This design was run with modified .lib files in place of the original ASAP7 PDK's. Gate delays, capacitances and power were changed (see the excerpt below), so these are not the results of the original ASAP7. The PDK's .lef, .gds and wire RC files are unchanged.

--- config.mk ---
export PLATFORM = asap7
export DESIGN_NAME = dmem_arbiter
export DESIGN_NICKNAME = d
export VERILOG_FILES = /design/src/rtl/dmem_arbiter.sv
export SDC_FILE = /design/constraint.sdc
export NUM_CORES = 1
export LEC_CHECK = 0
export BUFFER_PORTS_ARGS = -buffer_cell BUFx3_ASAP7_75t_R
export CAP_MARGIN = 20
export CORE_MARGIN = 1.5
export CORE_UTILIZATION = 48
export CORNER = WC
export DETAILED_ROUTE_END_ITERATION = 10
export GPL_ROUTABILITY_DRIVEN = 0
export PLACE_DENSITY = 0.86
export SLEW_MARGIN = 20
export SYNTH_ARGS = -nofsm -noshare
export SYNTH_HDL_FRONTEND = slang
export SYNTH_SLANG_ARGS = --single-unit
export WC_NLDM_LIB_FILES = /design/modified/asap7sc7p5t_AO_RVT_SS_nldm_211120.lib /design/modified/asap7sc7p5t_INVBUF_RVT_SS_nldm_220122.lib /design/modified/asap7sc7p5t_OA_RVT_SS_nldm_211120.lib /design/modified/asap7sc7p5t_SIMPLE_RVT_SS_nldm_211120.lib /design/modified/asap7sc7p5t_SEQ_RVT_SS_nldm_220123.lib
--- constraint.sdc ---
# times in ps, capacitances in fF
create_clock -name clk -period 670 [get_ports clk]
set_input_delay 67 -clock clk [delete_from_list [all_inputs] [get_ports clk]]
set_output_delay 67 -clock clk [all_outputs]
set_load 1 [all_outputs]
--- src/rtl/dmem_arbiter.sv ---
// Two-port data-memory arbiter: core LSU (port 0, fixed priority) and a DMA
// engine (port 1) share one combinational-read memory. A wait counter plus a
// two-state FSM forces port 1 through after MAX_WAIT refused cycles. Load data
// is registered, and illegal size codes are blocked and reported with an error pulse.
//
// Handshake: reqN is held until granted. gntN is combinational in the same
// cycle. The rising edge where reqN && gntN are both high is the transfer.
// On that edge a store is committed by the memory, and a load is captured into
// rDataN with a one-cycle rvalidN pulse. An illegal size still consumes the
// slot and produces a one-cycle errN pulse instead.
module dmem_arbiter #(
   parameter int MAX_WAIT = 4,
   parameter int WAIT_W   = 4
) (
   input  logic              clk,
   input  logic              rst_n,
   input  logic              req0,
   input  logic              req1,
   input  logic              wEn0,
   input  logic              wEn1,
   input  logic [31:0]       addr0,
   input  logic [31:0]       addr1,
   input  logic [31:0]       wData0,
   input  logic [31:0]       wData1,
   input  logic [2:0]        size0,
   input  logic [2:0]        size1,
   output logic              gnt0,
   output logic              gnt1,
   output logic              rvalid0,
   output logic              rvalid1,
   output logic [31:0]       rData0,
   output logic [31:0]       rData1,
   output logic              err0,
   output logic              err1,
   output logic [31:0]       memAddr,
   output logic [31:0]       memWData,
   output logic [2:0]        memSize,
   output logic              memWEn,
   input  logic [31:0]       memRData,
   output logic              dbg_force,
   output logic [WAIT_W-1:0] dbg_wait_cnt
);

   typedef enum logic {NORMAL = 1'b0, FORCE = 1'b1} state_t;

   localparam logic [WAIT_W-1:0] WAIT_LAST = WAIT_W'(MAX_WAIT - 1);
   localparam logic [WAIT_W-1:0] WAIT_MAX  = WAIT_W'(MAX_WAIT);

   state_t            state;
   logic [WAIT_W-1:0] wait_cnt;
   logic              legal0, legal1;
   logic              load_ok0, load_ok1;

   function automatic logic wr_legal(input logic [2:0] sz);
      return (sz == 3'b000) || (sz == 3'b001) || (sz == 3'b010);
   endfunction

   function automatic logic rd_legal(input logic [2:0] sz);
      return wr_legal(sz) || (sz == 3'b100) || (sz == 3'b101);
   endfunction

   assign legal0   = wEn0 ? wr_legal(size0) : rd_legal(size0);
   assign legal1   = wEn1 ? wr_legal(size1) : rd_legal(size1);
   assign load_ok0 = gnt0 & ~wEn0 & rd_legal(size0);
   assign load_ok1 = gnt1 & ~wEn1 & rd_legal(size1);

   assign dbg_force    = (state == FORCE);
   assign dbg_wait_cnt = wait_cnt;

   // Grant: forced port 1 first, then port 0, then port 1; nothing during reset.
   always_comb begin
      gnt0 = 1'b0;
      gnt1 = 1'b0;
      if (rst_n) begin
         if ((state == FORCE) && req1) gnt1 = 1'b1;
         else if (req0)                gnt0 = 1'b1;
         else if (req1)                gnt1 = 1'b1;
      end
   end

   // Memory pin mux: granted port drives the bus; illegal stores never write.
   always_comb begin
      memAddr  = 32'h0;
      memWData = 32'h0;
      memSize  = 3'b010;
      memWEn   = 1'b0;
      if (gnt0) begin
         memAddr  = addr0;
         memWData = wData0;
         memSize  = size0;
         memWEn   = wEn0 & wr_legal(size0);
      end else if (gnt1) begin
         memAddr  = addr1;
         memWData = wData1;
         memSize  = size1;
         memWEn   = wEn1 & wr_legal(size1);
      end
   end

   // Registered load data, valid and error pulses per port.
   always_ff @(posedge clk or negedge rst_n) begin
      if (!rst_n) begin
         rvalid0 <= 1'b0;
         rvalid1 <= 1'b0;
         err0    <= 1'b0;
         err1    <= 1'b0;
         rData0  <= 32'h0;
         rData1  <= 32'h0;
      end else begin
         rvalid0 <= load_ok0;
         rvalid1 <= load_ok1;
         err0    <= gnt0 & ~legal0;
         err1    <= gnt1 & ~legal1;
         if (load_ok0) rData0 <= memRData;
         if (load_ok1) rData1 <= memRData;
      end
   end

   // Anti-starvation FSM and saturating wait counter for port 1.
   always_ff @(posedge clk or negedge rst_n) begin
      if (!rst_n) begin
         state    <= NORMAL;
         wait_cnt <= '0;
      end else begin
         case (state)
            NORMAL: if (req1 && !gnt1 && (wait_cnt == WAIT_LAST)) state <= FORCE;
            FORCE:  if (gnt1 || !req1) state <= NORMAL;
            default: state <= NORMAL;
         endcase
         if (gnt1 || !req1)            wait_cnt <= '0;
         else if (wait_cnt != WAIT_MAX) wait_cnt <= wait_cnt + 1'b1;
      end
   end

endmodule

--- asap7_excerpts/config.mk ---
# From asap7/config.mk (excerpt)
# A value set with ?= is a default, which the design's own settings replace.
export DONT_USE_CELLS          = *x1p*_ASAP7* *xp*_ASAP7*
export DONT_USE_CELLS          += SDF* ICG*
export MIN_ROUTING_LAYER       ?= M2
export MIN_CLK_ROUTING_LAYER   ?= M4
export MAX_ROUTING_LAYER       ?= M7
--- asap7_excerpts/tech.lef ---
# From asap7/lef/asap7_tech_1x_201209.lef (excerpt)
LAYER M1
  TYPE ROUTING ;
  DIRECTION VERTICAL ;
  PITCH 0.036 ;
  WIDTH 0.018 ;
END M1
LAYER M2
  TYPE ROUTING ;
  DIRECTION HORIZONTAL ;
  WIDTH 0.018 ;
  PITCH 0.045 0.036 ;
END M2
LAYER M3
  TYPE ROUTING ;
  DIRECTION VERTICAL ;
  PITCH 0.036 ;
  WIDTH 0.018 ;
END M3
LAYER M4
  TYPE ROUTING ;
  DIRECTION HORIZONTAL ;
  PITCH 0.048 ;
  WIDTH 0.024 ;
END M4
LAYER M5
  TYPE ROUTING ;
  DIRECTION VERTICAL ;
  PITCH 0.048 ;
  WIDTH 0.024 ;
END M5
LAYER M6
  TYPE ROUTING ;
  DIRECTION HORIZONTAL ;
  PITCH 0.064 ;
  WIDTH 0.032 ;
END M6
LAYER M7
  TYPE ROUTING ;
  DIRECTION VERTICAL ;
  PITCH 0.064 ;
  WIDTH 0.032 ;
  TYPE ROUTING ;
  DIRECTION VERTICAL ;
END M7
# From asap7/lef/asap7sc7p5t_28_R_1x_220121a.lef (excerpt)
SITE asap7sc7p5t
  CLASS CORE ;
  SIZE 0.054 BY 0.270 ;
END asap7sc7p5t
--- asap7_excerpts/setRC.tcl ---
# From asap7/setRC.tcl (excerpt)
# kohm/um and fF/um, for estimates until the routed wires are extracted.
set_layer_rc -layer M2 -resistance 4.62311E-02 -capacitance 1.84542E-01
set_layer_rc -layer M3 -resistance 3.63251E-02 -capacitance 1.53955E-01
set_layer_rc -layer M4 -resistance 2.03083E-02 -capacitance 1.89434E-01
set_layer_rc -layer M5 -resistance 1.93005E-02 -capacitance 1.71593E-01
set_layer_rc -layer M6 -resistance 1.18619E-02 -capacitance 1.76146E-01
set_layer_rc -layer M7 -resistance 1.25311E-02 -capacitance 1.47030E-01
set_wire_rc -signal -resistance 3.23151E-02 -capacitance 1.73323E-01
set_wire_rc -clock -resistance 5.13971E-02 -capacitance 1.44549E-01
--- asap7_excerpts/modified/cells.lib ---
/* Modified .lib (not the original ASAP7 values) */
/* Excerpt of the modified library that the flow read. It holds, for a selection of cell families,
   the type with the most total area after synthesis (run 1). It also covers part of the worst setup
   path after synthesis (run 1). Some of that path's arcs have their delay table, with only the
   index points near the path's slews and loads. Where several tables fit an arc's edges, the
   slowest sets its delay; tables that set no delay on this path are left out. The other tables are
   samples, cut to their first index points. All files have the units and conditions of the first.
   Everything else is left out. */
/* /design/modified/asap7sc7p5t_AO_RVT_SS_nldm_211120.lib (modified) */
library (asap7sc7p5t_AO_RVT_SS_nldm_211120) {
  delay_model : table_lookup;
  capacitive_load_unit (1,ff);
  leakage_power_unit : "1pW";
  time_unit : "1ps";
  voltage_unit : "1V";
  nom_voltage : 0.63;
  lu_table_template (delay_template_7x7_x1) {
    variable_1 : input_net_transition;
    variable_2 : total_output_net_capacitance;
  }
  power_lut_template (power_template_7x7_x1) {
    variable_1 : input_transition_time;
    variable_2 : total_output_net_capacitance;
  }
  cell (AO22x1_ASAP7_75t_R) {
    area : 0.13122;
    leakage_power () {
      value : 2461.5;
    }
    pin (Y) {
      direction : output;
      function : "(A1 * A2) + (B1 * B2)";
      internal_power () {
        related_pin : "B2";
        when : "(!A1 * !A2 * B1)";
        rise_power (power_template_7x7_x1) {
          index_1 ("5, 10");
          index_2 ("0.72, 1.44");
          values ( \
            "0.0932907, 0.0967707", \
            "0.0915287, 0.0947956" \
          );
        }
      }
    }
    pin (A1) {
      direction : input;
      capacitance : 0.354363;
    }
    pin (A2) {
      direction : input;
      capacitance : 0.388293;
    }
    pin (B1) {
      direction : input;
      capacitance : 0.377206;
    }
    pin (B2) {
      direction : input;
      capacitance : 0.403289;
    }
  }
  cell (AO22x2_ASAP7_75t_R) {
    area : 0.1458;
    pin (Y) {
      direction : output;
      function : "(A1 * A2) + (B1 * B2)";
      timing () {
        related_pin : "B1";
        timing_sense : positive_unate;
        timing_type : combinational;
        when : "(!A1 * A2 * B2)";
        cell_rise (delay_template_7x7_x1) {
          index_1 ("10, 20, 40");
          index_2 ("1.44, 2.88, 5.76");
          values ( \
            "26.5619, 31.4852, 39.9995", \
            "28.6543, 33.5694, 42.0702", \
            "32.7608, 37.6818, 46.2049" \
          );
        }
      }
    }
    pin (A1) {
      direction : input;
      capacitance : 0.480251;
    }
    pin (A2) {
      direction : input;
      capacitance : 0.527124;
    }
    pin (B1) {
      direction : input;
      capacitance : 0.514403;
    }
    pin (B2) {
      direction : input;
      capacitance : 0.554381;
    }
  }
}
/* /design/modified/asap7sc7p5t_INVBUF_RVT_SS_nldm_220122.lib (modified) */
library (asap7sc7p5t_INVBUF_RVT_SS_nldm_211120) {
  lu_table_template (delay_template_7x7_x1) {
    variable_1 : input_net_transition;
    variable_2 : total_output_net_capacitance;
  }
  power_lut_template (power_template_7x7_x1) {
    variable_1 : input_transition_time;
    variable_2 : total_output_net_capacitance;
  }
  cell (BUFx6f_ASAP7_75t_R) {
    area : 0.1458;
    leakage_power () {
      value : 13069.3;
    }
    pin (Y) {
      direction : output;
      function : "A";
      timing () {
        related_pin : "A";
        timing_sense : positive_unate;
        timing_type : combinational;
        cell_rise (delay_template_7x7_x1) {
          index_1 ("20, 40");
          index_2 ("2.88, 5.76");
          values ( \
            "37.0482, 42.382", \
            "46.4046, 51.7045" \
          );
        }
      }
    }
    pin (A) {
      direction : input;
      capacitance : 1.54455;
    }
  }
  cell (INVx1_ASAP7_75t_R) {
    area : 0.04374;
    leakage_power () {
      value : 1463.82;
    }
    pin (Y) {
      direction : output;
      function : "!A";
      internal_power () {
        related_pin : "A";
        rise_power (power_template_7x7_x1) {
          index_1 ("5, 10, 20");
          index_2 ("0.72, 1.44");
          values ( \
            "0.162034, 0.164536", \
            "0.157403, 0.160968", \
            "0.152095, 0.15456" \
          );
        }
      }
    }
    pin (A) {
      direction : input;
      capacitance : 0.775546;
    }
  }
  cell (INVx3_ASAP7_75t_R) {
    area : 0.0729;
    pin (Y) {
      direction : output;
      function : "!A";
      timing () {
        related_pin : "A";
        timing_sense : negative_unate;
        timing_type : combinational;
        cell_rise (delay_template_7x7_x1) {
          index_1 ("20, 40");
          index_2 ("2.88, 5.76, 11.52");
          values ( \
            "13.199, 18.1213, 28.071", \
            "17.6157, 24.0538, 34.1535" \
          );
        }
      }
    }
    pin (A) {
      direction : input;
      capacitance : 2.20051;
    }
  }
}
/* /design/modified/asap7sc7p5t_OA_RVT_SS_nldm_211120.lib (modified) */
library (asap7sc7p5t_OA_RVT_SS_nldm_211120) {
  lu_table_template (delay_template_7x7_x1) {
    variable_1 : input_net_transition;
    variable_2 : total_output_net_capacitance;
  }
  cell (OA21x2_ASAP7_75t_R) {
    area : 0.10206;
    leakage_power () {
      value : 3793.43;
    }
    pin (Y) {
      direction : output;
      function : "(A1 * B) + (A2 * B)";
      timing () {
        related_pin : "A1";
        timing_sense : positive_unate;
        timing_type : combinational;
        cell_rise (delay_template_7x7_x1) {
          index_1 ("5, 10, 20");
          index_2 ("1.44, 2.88");
          values ( \
            "26.5736, 31.6796", \
            "27.921, 33.034", \
            "30.959, 36.0476" \
          );
        }
      }
    }
    pin (A1) {
      direction : input;
      capacitance : 0.538655;
    }
    pin (A2) {
      direction : input;
      capacitance : 0.57007;
    }
    pin (B) {
      direction : input;
      capacitance : 0.558188;
    }
  }
}
/* /design/modified/asap7sc7p5t_SIMPLE_RVT_SS_nldm_211120.lib (modified) */
library (asap7sc7p5t_SIMPLE_RVT_SS_nldm_211120) {
  lu_table_template (delay_template_7x7_x1) {
    variable_1 : input_net_transition;
    variable_2 : total_output_net_capacitance;
  }
  cell (AND2x2_ASAP7_75t_R) {
    area : 0.08748;
    leakage_power () {
      value : 5104.12;
    }
    pin (Y) {
      direction : output;
      function : "(A * B)";
      timing () {
        related_pin : "A";
        timing_sense : positive_unate;
        timing_type : combinational;
        cell_fall (delay_template_7x7_x1) {
          index_1 ("40, 80, 160");
          index_2 ("1.44, 2.88");
          values ( \
            "33.0029, 36.6953", \
            "42.4634, 46.3389", \
            "55.1855, 59.4397" \
          );
        }
      }
    }
    pin (A) {
      direction : input;
      capacitance : 0.465396;
    }
    pin (B) {
      direction : input;
      capacitance : 0.510004;
    }
  }
  cell (NAND2x1_ASAP7_75t_R) {
    area : 0.08748;
    leakage_power () {
      value : 1305.47;
    }
    pin (Y) {
      direction : output;
      function : "(!A) + (!B)";
      timing () {
        related_pin : "A";
        timing_sense : negative_unate;
        timing_type : combinational;
        cell_rise (delay_template_7x7_x1) {
          index_1 ("5, 10, 20");
          index_2 ("0.72, 1.44");
          values ( \
            "17.8135, 23.4619", \
            "19.7702, 25.4671", \
            "23.9802, 29.6425" \
          );
        }
      }
    }
    pin (A) {
      direction : input;
      capacitance : 1.16537;
    }
    pin (B) {
      direction : input;
      capacitance : 1.1648;
    }
  }
  cell (NOR2x1_ASAP7_75t_R) {
    area : 0.08748;
    leakage_power () {
      value : 3097.29;
    }
    pin (Y) {
      direction : output;
      function : "(!A * !B)";
      timing () {
        related_pin : "A";
        timing_sense : negative_unate;
        timing_type : combinational;
        cell_rise (delay_template_7x7_x1) {
          index_1 ("5, 10");
          index_2 ("0.72, 1.44, 2.88");
          values ( \
            "11.0163, 14.6899, 21.9569", \
            "12.3057, 16.0065, 23.3033" \
          );
        }
      }
    }
    pin (A) {
      direction : input;
      capacitance : 1.31629;
    }
    pin (B) {
      direction : input;
      capacitance : 1.33792;
    }
  }
  cell (OR2x4_ASAP7_75t_R) {
    area : 0.11664;
    leakage_power () {
      value : 4037.19;
    }
    pin (Y) {
      direction : output;
      function : "(A) + (B)";
      timing () {
        related_pin : "B";
        timing_sense : positive_unate;
        timing_type : combinational;
        cell_fall (delay_template_7x7_x1) {
          index_1 ("10, 20");
          index_2 ("2.88, 5.76");
          values ( \
            "43.6576, 49.0274", \
            "46.0458, 51.4074" \
          );
        }
      }
    }
    pin (A) {
      direction : input;
      capacitance : 0.612248;
    }
    pin (B) {
      direction : input;
      capacitance : 0.632228;
    }
  }
  cell (TIEHIx1_ASAP7_75t_R) {
    area : 0.04374;
    leakage_power () {
      value : 2.22318;
    }
    pin (H) {
      direction : output;
      function : "1";
    }
  }
  cell (XNOR2x2_ASAP7_75t_R) {
    area : 0.16038;
    leakage_power () {
      value : 3607.96;
    }
    pin (Y) {
      direction : output;
      function : "(A * B) + (!A * !B)";
      timing () {
        related_pin : "A";
        timing_sense : positive_unate;
        timing_type : combinational;
        when : "B";
        cell_rise (delay_template_7x7_x1) {
          index_1 ("5, 10, 20");
          index_2 ("1.44, 2.88");
          values ( \
            "37.7043, 44.6626", \
            "39.2691, 46.2299", \
            "42.3531, 49.3011" \
          );
        }
      }
    }
    pin (A) {
      direction : input;
      capacitance : 0.983388;
    }
    pin (B) {
      direction : input;
      capacitance : 0.936082;
    }
  }
}
/* /design/modified/asap7sc7p5t_SEQ_RVT_SS_nldm_220123.lib (modified) */
library (asap7sc7p5t_SEQ_RVT_SS_nldm_220123) {
  lu_table_template (delay_template_7x7) {
    variable_1 : input_net_transition;
    variable_2 : total_output_net_capacitance;
  }
  power_lut_template (passive_power_template_7x1) {
    variable_1 : input_transition_time;
  }
  cell (DFFASRHQNx1_ASAP7_75t_R) {
    area : 0.37908;
    leakage_power () {
      value : 6006.59;
    }
    pin (QN) {
      direction : output;
      function : "IQN";
      timing () {
        related_pin : "CLK";
        timing_sense : non_unate;
        timing_type : rising_edge;
        cell_fall (delay_template_7x7) {
          index_1 ("5, 10");
          index_2 ("0.72, 1.44, 2.88");
          values ( \
            "94.004, 104.947, 121.556", \
            "96.1476, 107.115, 123.727" \
          );
        }
      }
    }
    pin (CLK) {
      direction : input;
      capacitance : 0.47304;
      internal_power () {
        when : "(!D * !RESETN * !SETN * !QN)";
        rise_power (passive_power_template_7x1) {
          index_1 ("5, 10");
          values ( \
            "0.341751, 0.339221" \
          );
        }
      }
    }
    pin (D) {
      direction : input;
      capacitance : 0.575314;
    }
    pin (RESETN) {
      direction : input;
      capacitance : 0.767387;
    }
    pin (SETN) {
      direction : input;
      capacitance : 1.11879;
    }
    ff (IQN,IQNN) {
      clear : "!SETN";
      clocked_on : "CLK";
      next_state : "!D";
      preset : "!RESETN";
    }
  }
}
The following results are with the modified .lib, not the original.
After elaboration in Yosys (flattened, before gate mapping) --
Index checks and enable logic that the tools add are counted.
Operators by class: $add $sub $neg 1, equality and inequality tests 10, mux-type cells 22, bitwise logic cells 13, reductions and logical operators 17
Operators by type and width (count):
- $mux W32 | 4
- $mux W1 | 13
- $eq A3 B3 Y1 const B | 4
- $logic_or A1 B1 Y1 | 9
- $and A1 B1 Y1 | 8
- $mux W4 | 2
- $eq A3 B1 Y1 const B | 2
- $eq A3 B2 Y1 const B | 2
- $logic_not A3 Y1 | 2
- $mux W3 | 2
- $not A1 Y1 | 5
- $add A4 B1 Y4 const B | 1
- $eq A4 B2 Y1 const B | 1
- $ne A4 B3 Y1 const B | 1
- $logic_and A1 B1 Y1 | 3
- $logic_not A1 Y1 | 2
- $pmux W1 S2 | 1
- $reduce_bool A2 Y1 | 1
Storage, ports and cells: flip-flop bits (word level) 73, input bits 172, output and inout bits 143, logic and storage cells 71

Depth between registers and ports, before layout --
Gate-level depths: netlist (run 1).
depth after elaboration 9, depth in mapped cells 6, depth with buffers taken out 4

Least setup slack after synthesis (run 1) --
No wires, ideal clock.
path type reg-to-output, start reg state (netlist: dbg_force), end out memAddr[0], arrival time 326.0 ps, data required time 603.0 ps, slack 277.0 ps, stages on the path, launching flop included 7, path buffers 2, path through DFFASRHQNx1 -> AND2x2 -> OR2x4 -> INVx3 -> BUFx6f -> BUFx6f -> AO22x2
Between the ends: longest elaborated chain between the ends 5, elaborated cells between the ends (all ways) 7, classes of those cells mux (6); reduce/logical (1)
Ends and longest elaborated chain:
- start, declared | RTL line 49 | state_t state;
- start signal, assigned | RTL line 122 | state <= NORMAL;
- start signal, assigned | RTL line 126 | NORMAL: if (req1 && !gnt1 && (wait_cnt == WAIT_LAST)) state <= FORCE;
- start signal, assigned | RTL line 127 | FORCE: if (gnt1 || !req1) state <= NORMAL;
- $logic_and A1 B1 Y1 | RTL line 75 | if ((state == FORCE) && req1) gnt1 = 1'b1;
- $mux W1 | RTL line 75
- $mux W1 | RTL line 74 | if (rst_n) begin
- via gnt1 | RTL line 28 | output logic gnt1,
- $mux W32 | RTL line 92 | end else if (gnt1) begin
- $mux W32 | RTL line 87 | if (gnt0) begin
- end, declared | RTL line 35 | output logic [31:0] memAddr,
The timed path passes the listed nets, and every way through them passes these cells.

Worst setup path after layout (run 1) --
start reg state (netlist: dbg_force), end out memAddr[25]
Between the ends: longest elaborated chain between the ends 5, elaborated cells between the ends (all ways) 7, classes of those cells mux (6); reduce/logical (1)
Ends and longest elaborated chain (RTL line):
- $logic_and A1 B1 Y1 (*) | 75
- $mux W1 | 75
- $mux W1 | 74
- $mux W32 | 92
- $mux W32 (*) | 87
Every way passes the cells marked *; elsewhere a longest branch is shown, timed or not.

The excerpt's cells in the synthesized netlist (run 1) --
Cells by type:
- DFFASRHQNx1 | count 73, area 27.673 um^2
- AO22x1 | count 59, area 7.742 um^2
- INVx1 | count 77, area 3.368 um^2
- AND2x2 | count 34, area 2.974 um^2
- BUFx6f | count 10, area 1.458 um^2
- AO22x2 | count 8, area 1.166 um^2
- OR2x4 | count 3, area 0.350 um^2
- OA21x2 | count 3, area 0.306 um^2
- NAND2x1 | count 2, area 0.175 um^2
- XNOR2x2 | count 1, area 0.160 um^2
- NOR2x1 | count 1, area 0.087 um^2
- INVx3 | count 1, area 0.073 um^2
- TIEHIx1 | count 1, area 0.044 um^2
- other types (18) | count 134, area 13.545 um^2
- all cells | count 407, area 59.122 um^2

Worst setup path after synthesis (run 1), arc by arc --
No wires, ideal clock.
Launch: path type reg-to-output, clock arrival at the launching flip-flop 0.0 ps
Arcs:
- DFFASRHQNx1 | arc CLK->QN, edges rise->fall, input transition 0.0 ps, load 1.70 fF, arc delay 105.8 ps
- AND2x2 | arc A->Y, edges fall->fall, input transition 55.8 ps, load 1.29 fF, arc delay 36.3 ps
- OR2x4 | arc B->Y, edges fall->fall, input transition 12.5 ps, load 5.14 fF, arc delay 48.5 ps
- INVx3 | arc A->Y, edges fall->rise, input transition 26.2 ps, load 5.04 fF, arc delay 18.6 ps
- BUFx6f | arc A->Y, edges rise->rise, input transition 24.1 ps, load 5.09 fF, arc delay 43.0 ps
- BUFx6f | arc A->Y, edges rise->rise, input transition 26.3 ps, load 5.58 fF, arc delay 45.0 ps
- AO22x2 | arc B1->Y, edges rise->rise, input transition 28.0 ps, load 1.00 fF, arc delay 28.8 ps
At the end point: arrival time 326.1 ps, data required time 603.0 ps, slack 276.9 ps

The following results are with the modified .lib, not the original.
==> flow_summary.ini, run 1 <==
[critical_path]
critical_path_buf_inv_count = 2
slowest_stage = DFFASRHQNx1
arrival_ps = 585
cp-end-kind = primary output
path_delay_family = compound AO/OA/AOI/OAI gates
cp_data_required_time_ps = 603
crit_path_max_incr_delay_ps = 131
path_class = flop to primary output
crit_path_start_kind = flop
worstPathMaxFanout = 43
path_cells = OA211x2 > BUFx12f > AO22x1 > BUFx3

[place]
io_buffer_count = 314
placed_area_um2 = 89.6
place_ws_ps = 151
dp_hpwl_um = 1800

[cells_and_area]
layout.nets = 1029
final_cell_mix = BUFx3 (316), INVx1 (77), BUFx2 (75), DFFASRHQNx1 (73), TIEHIx1 (73)
antennaDiodeCount = 0
multi_input_area_um2 = 24.6
drive_gt1_share_pct = 58.5
fillers = 552
final_common_cell = BUFx3
regArea_um2 = 27.7
postLayoutCellArea_um2 = 97.5
area_growth_pct = 64.9

[power_and_ir_drop]
vdd.ir_drop.worst_mv = 2.87
powerDensity_nw_per_um2 = 4980
p_leak_nw = 2350

[global_routing]
grt_pass1_vias = 5798
grtUsageTotal_pct = 13.8
overflow = 0
grt_pass1_wl_um = 3380
grt_use_m2_pct = 26.2
grt_use_m3_pct = 27.4
grt_max_degree = 70
m4_usage_pct = 6.98
top_usage_layer = M3

[sta]
timing.fmax_ghz = 1.53
final.setup_skew_ps = 10.4
finalHoldViolCount = 0
finalCriticalPeriod_ps = 652
finalCritPeriodShare_pct = 97.3
worst_pin_slew_ps = 220
rsz0062_at_grt = false
layout_setup_ws_ps = 18.3
hold_slack_ps = 10.2
finalSetupTns_ps = 0
max_slew_margin_pct = 31.3
drv_slew = 0
setup_viol = 0

[route]
routed_via_density = 6.57
vias = 6186
drt_pass1_iterations = 4
routed_wirelength_um = 2360
routedWlPerCell_um = 2.50
ant_nets = 0
drt_iter0_drc = 131
drc = 0

[cts]
clk_transition_reported_paths_ps = 53
cts-htree-levels = 3
cts_buffers = 9
clk_latency_ps = 143
cts_num_sinks = 73
clock_path_buffers = 2
post-cts-setup-buffers = 0
clock-root-buffer = BUFx4
cts_tree = done

[run]
drv_cap = 0

[synthesis]
syn_area_per_cell_um2 = 0.145
yosysSeqAreaShare_pct = 46.8
synthCells = 407
synth_compound_area_share_pct = 33.3
synthXorXnorAreaFrac_pct = 0.543
synth-simple-area-share_pct = 7.87
async_reset_ff_share_pct = 100
synth.distinct_cells = 31
yosysWarningCount = 1
ys.flop_type = DFFASRHQNx1
ys_ff_latch = 73
synth_fa_ha_area_share_pct = 0
synth_comb_area_leader = compound AO/OA/AOI/OAI gates
synth_area_um2 = 59.1

[floorplanning]
num_rows = 40
io_pins = 315
die_y_um = 14.1
initial_core_util_pct = 49.5
die_w_um = 14.1
fp.dieArea_um2 = 199
core_area_um2 = 120

[worst_hold_path]
hold_path_class = input pin to flop

[status]
status = finished clean
## power breakdown
group | internal (mW) | switching, mW
logic | 0.132 | 0.0597
clock network | 0.0599 | 0.0409
registers | 0.177 | 0.0137
total | 0.369 | 0.114
## worst register-to-register path, stage by stage, from the launching register on
cell and delay, ps:
DFFASRHQNx1 124, OA211x2 121, BUFx3 173, AOI21x1 43
AO21x2 38
## Yosys cell counts, drive strengths merged (2+ instances only)
| cell type | number | share of area (%) |
|---|---|---|
| INV | 79 | 6.0 |
| OA211 | 2 | 0.39 |
| OR3 | 2 | 0.30 |
| OA21 | 3 | 0.52 |
| DFFASRHQN | 73 | 47 |
| AO21 | 64 | 10 |
| AND2 | 34 | 5.0 |
| AND4 | 3 | 0.57 |
| AOI21 | 33 | 6.5 |
| AND3 | 3 | 0.44 |
| AO22 | 67 | 15 |
| OR2 | 5 | 0.89 |
| BUF | 30 | 5.5 |
| NAND2 | 2 | 0.30 |
## state kept, by name (all words and copies together) (netlist names)
register / flops
err0: 1
dbg_wait_cnt: 4
rData1: 32
rData0: 32
dbg_force: 1
err1: 1
rvalid1: 1
rvalid0: 1
## metal layers
metal	vias up	share of wire, %	wire (um)
M7	-	0	0
M1	2196	-	-
M4	174	16	378
M2	3155	28	666
M3	659	46	1080
M5	2	9.7	229
M6	0	0	0
## final cells by class
| class | count | share of cell area [%] |
|---|---|---|
| multi-input cells | 224 | 25.3 |
| flip-flops and latches | 73 | 28.4 |
| well taps | 80 | 2.39 |
| repair buffers | 397 | 35.2 |
| clock buffers | 11 | 1.48 |
| clock inverters | 5 | 0.374 |
| inverters | 79 | 3.62 |
| tie cells | 73 | 3.28 |
## path summary, 6_finish.rpt
check / start / end / slack, ps / cells after the start
max: dbg_force / memAddr[25] / 18 / 4
min: size1[2] / err1 / 10 / 4
max reg2reg: dbg_force / rData0[16] / 171 / 4
min reg2reg: rData1[0] / rData1[0] / 112 / 2
max in group asynchronous: rst_n / rData0[15] / 410 / 6
min in group asynchronous: rst_n / rData0[31] / 38 / 4
## repair_timing
action,CTS,global route
endpoints found under the setup margin,0,30
endpoints found under the hold margin,78,0
hold buffers,75,0
gates resized for setup,0,2
## metrics by stage
| stage | power, mW | cells | util (%) |
|---|---|---|---|
| 2_1_floorplan | 0.272 | 479 | - |
| 3_3_place_gp | 0.373 | 847 | 74.7 |
| 3_5_place_dp | 0.376 | 849 | 75.0 |
| 4_1_cts | 0.483 | 940 | 81.0 |
| 5_1_grt | 0.497 | 942 | 81.5 |
| 6_report | 0.485 | 942 | 81.5 |
## kinds of logic (layout without fill, tap and decap cells)
kind of cell,after synthesis,count (layout)
XOR/XNOR,2,2
other,1,73
AND/OR/NAND/NOR,51,51
AO/OA/AOI/OAI,171,171
flip-flops,73,73
buffers and inverters,109,492
(Power assumes the default switching activity.)
==> inputs of run 2 (changes only) <==
CORE_MARGIN = not set   (was 1.5)
SLEW_MARGIN = 25   (was 20)
The following results are with the modified .lib, not the original.
==> run 2 against run 1 <==
  * Sequential cell count stayed put
  * Combinational power hardly changed
  * Critical endpoint is now memWEn
  * Sequential share of layout area is 0.28 points higher
  * Clock skew is 0.27 ps higher
  * Largest cell class unchanged
  * Clock-buffer cell count stayed put
  * Cell area is 0.99% lower
  * First-iteration DRC count is 53% lower
  * Global-route usage is 1.1 points higher
  * Sequential power hardly changed
==> flow_summary.ini, run 2 (same netlist as run 1, synthesis figures left out) <==
[global_routing]
grt_pass1_wl_um = 3130
grt_pass1_vias = 5888
grtUsageTotal_pct = 14.8
grt_max_degree = 70
overflow = 0

[power_and_ir_drop]
switchingPower_mw = 0.110
vdd.ir_drop.worst_mv = 2.95
clockPowerShare_pct = 16.8
total_power_mw = 0.459
seqPwrFrac_pct = 41.5
p_leak_nw = 2300
share_comb_of_total_power_pct = 41.8
sw_frac_of_total_pct = 24.1
powerDensity_nw_per_um2 = 4750
p_int_mw = 0.346

[floorplanning]
core_area_um2 = 120
num_rows = 40
fp.dieArea_um2 = 172
die_w_um = 13.1
initial_core_util_pct = 49.5
die_y_um = 13.1
io_pins = 315

[cells_and_area]
drive_gt1_share_pct = 58.4
final_cell_mix = BUFx3 (315), BUFx2 (78), INVx1 (77), DFFASRHQNx1 (73), TIEHIx1 (73)
area_growth_pct = 63.3
layout.nets = 1029
final_util_pct = 80.7
final_common_cell = BUFx3
antennaDiodeCount = 0
postLayoutCellArea_um2 = 96.5

[place]
io_buffer_count = 314
placed_area_um2 = 89.4
dp_hpwl_um = 1590

[critical_path]
crit_path_start_kind = flop
r2r-end = rData0[13]
worstPathMaxFanout = 52
cp_data_required_time_ps = 603
path_class = flop to primary output
r2r_slack_ps = 168
ff2ff_path_depth = 4
cp-end-kind = primary output
arrival_ps = 567
r2r_start = dbg_force

[cts]
cts-htree-levels = 3
clk_transition_reported_paths_ps = 54
cts_buffers = 9
clock_path_buffers = 2
cts_tree = done
post-cts-setup-buffers = 0
clk_latency_ps = 146
clock-root-buffer = BUFx4
cts_num_sinks = 73
ctsResizeCount = 0
cts_hold_buf = 74

[sta]
rsz0062_at_grt = false
finalSetupTns_ps = 0
worst_pin_slew_ps = 221
finalCriticalPeriod_ps = 634
drv_slew = 0
finalCritPeriodShare_pct = 94.7
max_slew_margin_pct = 31.0
timing.fmax_ghz = 1.58
final.setup_skew_ps = 10.7
setup_viol = 0
finalHoldViolCount = 0

[route]
vias = 6001
drc = 0
routed_via_density = 6.38
routedWlPerCell_um = 2.24
drt_iter0_drc = 61
ant_nets = 0
routed_wirelength_um = 2110
drt_pass1_iterations = 4

[status]
status = finished clean

[run]
drv_cap = 0

[worst_hold_path]
hold_path_class = input pin to async pin
## run 2: final cells by class
type | count | area [um^2]
clock buffer | 11 | 1.06
tap | 80 | 2.33
multi-input combinational | 224 | 24.6
clock inverter | 3 | 0.219
inverter | 79 | 3.53
timing repair buffer | 397 | 33.9
sequential | 73 | 27.7
fill | 545 | 23.0
tie | 73 | 3.19
## run 2: worst max-delay path, cell delays in order, from the launching register on
cell and delay (ps):
DFFASRHQNx1 120, OA211x2 89, BUFx6f 103, AND4x1 46, AO21x1 21, BUFx3 39
## run 2: routing by layer
layer  wire length [um]  up-vias  global-route usage, %
M7                    0        -                      0
M4                  328      175                   6.49
M2                  609     3064                   29.8
M1                    -     2194                      -
M5                  197        0                   8.10
M3                  973      568                   29.1
M6                    0        0                      0
## run 2: worst max path at each step
stage	startpoint	slack (ps)	endpoint	cells after the start
floorplan	dbg_force	277	memAddr[0]	6
global route	dbg_force	8	memWEn	5
CTS	dbg_force	38	memWEn	5
finish	dbg_force	36	memWEn	5
detailed placement	rst_n	166	rData0[15]	5
global placement	rst_n	169	rData0[11]	5
## run 2: metrics by stage
| stage | std cells | worst slack (ps) | hold WS [ps] |
|---|---|---|---|
| after floorplan | 479 | 277 | 34.0 |
| after global placement | 848 | 169 | 77.0 |
| after detailed placement | 848 | 166 | 77.8 |
| after CTS | 936 | 38.1 | 3.42 |
| after global routing | 940 | 7.58 | 0.672 |
| final | 940 | 35.8 | 5.00 |
## run 2: power groups by stage
stage / Clock (mW) / Sequential [mW] / Combinational [mW]
after CTS: 0.0765 / 0.190 / 0.190
after global routing: 0.0801 / 0.192 / 0.199
after floorplan: 0 / 0.193 / 0.0790
after global placement: 0 / 0.194 / 0.178
after detailed placement: 0 / 0.195 / 0.180
final: 0.0769 / 0.190 / 0.192
==> inputs of run 3 (changes only) <==
clock period = 780 ps   (was 670 ps; I/O delays follow)
The following results are with the modified .lib, not the original.
==> run 3 against run 2 <==
  * Total power down 12%
  * Via count up 2.4%
  * Register-to-register slack better by 65 ps
  * Die area unchanged
  * Sequential power down 14%
  * Setup slack better by 59 ps
  * Critical path depth down 1
  * Sequential share of layout area down 0.15 points
  * Clock skew down 0.90 ps
  * Combinational power down 14%
  * Utilization up 0.41 points
  * Sequential cell count unchanged
==> flow_summary.ini, run 3 (same netlist as run 1, synthesis figures left out) <==
[cts]
cts_num_sinks = 73
post-cts-setup-buffers = 0
cts_buffers = 9
clock-root-buffer = BUFx4
cts_hold_buf = 73
clk_latency_ps = 144
cts_tree = done
clk_transition_reported_paths_ps = 51
clock_path_buffers = 2
cts-htree-levels = 3
ctsResizeCount = 0

[floorplanning]
io_pins = 315
num_rows = 40
die_w_um = 13.1
initial_core_util_pct = 49.5
die_y_um = 13.1
core_area_um2 = 120
fp.dieArea_um2 = 172

[sta]
max_slew_margin_pct = 40.2
finalCriticalPeriod_ps = 685
hold_slack_ps = 10.7
drv_slew = 0
rsz0062_at_grt = false
timing.fmax_ghz = 1.46
finalCritPeriodShare_pct = 87.8
final.setup_skew_ps = 9.75
finalHoldViolCount = 0
finalSetupTns_ps = 0
setup_viol = 0
worst_pin_slew_ps = 191

[place]
dp_hpwl_um = 1600
placed_cells = 849
io_buffer_count = 314

[global_routing]
overflow = 0
grt_pass1_vias = 5912
grtUsageTotal_pct = 14.7
grt_max_degree = 70
grt_pass1_wl_um = 3120

[route]
m2Wirelength_um = 626
routed_wirelength_um = 2140
routedWlPerCell_um = 2.27
vias = 6147
drt_iter0_drc = 79
wl_m3_um = 991
drt_pass1_iterations = 3
drc = 0
ant_nets = 0
dr_wl_m4_um = 333
routed_via_density = 6.53

[cells_and_area]
antennaDiodeCount = 0
final_util_pct = 81.1
final_common_cell = BUFx3
fillers = 535
fin_cells = 942
layout.nets = 1029
area_growth_pct = 64.1
drive_gt1_share_pct = 58.5
final_cell_mix = BUFx3 (318), INVx1 (77), BUFx2 (76), DFFASRHQNx1 (73), TIEHIx1 (73)

[critical_path]
path_class = flop to primary output
path_cells = OA211x2 > BUFx6f > AO22x1 > BUFx3
cp_data_required_time_ps = 702
r2r_slack_ps = 233
critical_path_buf_inv_count = 2
worstPathMaxFanout = 43
r2r-end = rData0[10]
path_delay_family = compound AO/OA/AOI/OAI gates
arrival_ps = 607
r2r_start = dbg_force
crit_path_max_incr_delay_ps = 121
crit_path_start_kind = flop
slowest_stage = DFFASRHQNx1
cp-end-kind = primary output
ff2ff_path_depth = 4

[worst_hold_path]
min_to = err0
hold_path_depth = 4
hp-start = size0[0]
hold_path_class = input pin to flop

[power_and_ir_drop]
p_leak_nw = 2320
powerDensity_nw_per_um2 = 4160
vdd.ir_drop.worst_mv = 2.81
total_power_mw = 0.403

[run]
drv_cap = 0

[status]
status = finished clean
==> run 3: area by class of cell <==
type                       instances  area, um^2  share of cell area (%)
clock buffer                      13        1.27                    1.31
tap                               80        2.33                    2.40
sequential                        73        27.7                    28.5
clock inverter                     3       0.233                   0.240
inverter                          79        3.53                    3.64
tie                               73        3.19                    3.29
multi-input combinational        224        24.6                    25.4
timing repair buffer             397        34.1                    35.2
==> run 3: worst max path at each step <==
stage	from	to	slack [ps]	depth (start not counted)
floorplan	dbg_force	memAddr[0]	376	6
global placement	rst_n	rData0[10]	217	5
detailed placement	rst_n	rData0[11]	207	5
CTS	dbg_force	memWData[12]	103	4
global route	dbg_force	memWData[12]	75	4
finish	dbg_force	memWData[12]	95	4
==> run 3: worst min-delay path: cells and delay by family <==
family / cells / cell delay, ps
simple gates: 2 / 55
buf+inv: 1 / 34
compound gates: 1 / 25
==> run 3: layer usage <==
metal / vias to the layer above / global-route usage [%] / share of wire, %
M1: 2196 / - / -
M6: 2 / 0 / 0
M3: 644 / 30.1 / 46
M4: 177 / 6.16 / 16
M5: 4 / 7.36 / 8.8
M2: 3124 / 28.8 / 29
M7: - / 0 / 0
==> run 3: power breakdown <==
part | switching (mW) | internal (mW) | total (mW)
sequential | 0.0119 | 0.152 | 0.164
combinational | 0.0511 | 0.113 | 0.166
clock | 0.0335 | 0.0399 | 0.0734
==> run 3: through the flow <==
| step | worst slack, ps | instance area (um^2) |
|---|---|---|
| 6_report | 95.2 | 97.0 |
| 5_1_grt | 75.0 | 97.0 |
| 4_1_cts | 103 | 96.4 |
| 3_5_place_dp | 207 | 89.6 |
| 3_3_place_gp | 217 | 89.4 |
| 2_1_floorplan | 376 | 62.3 |
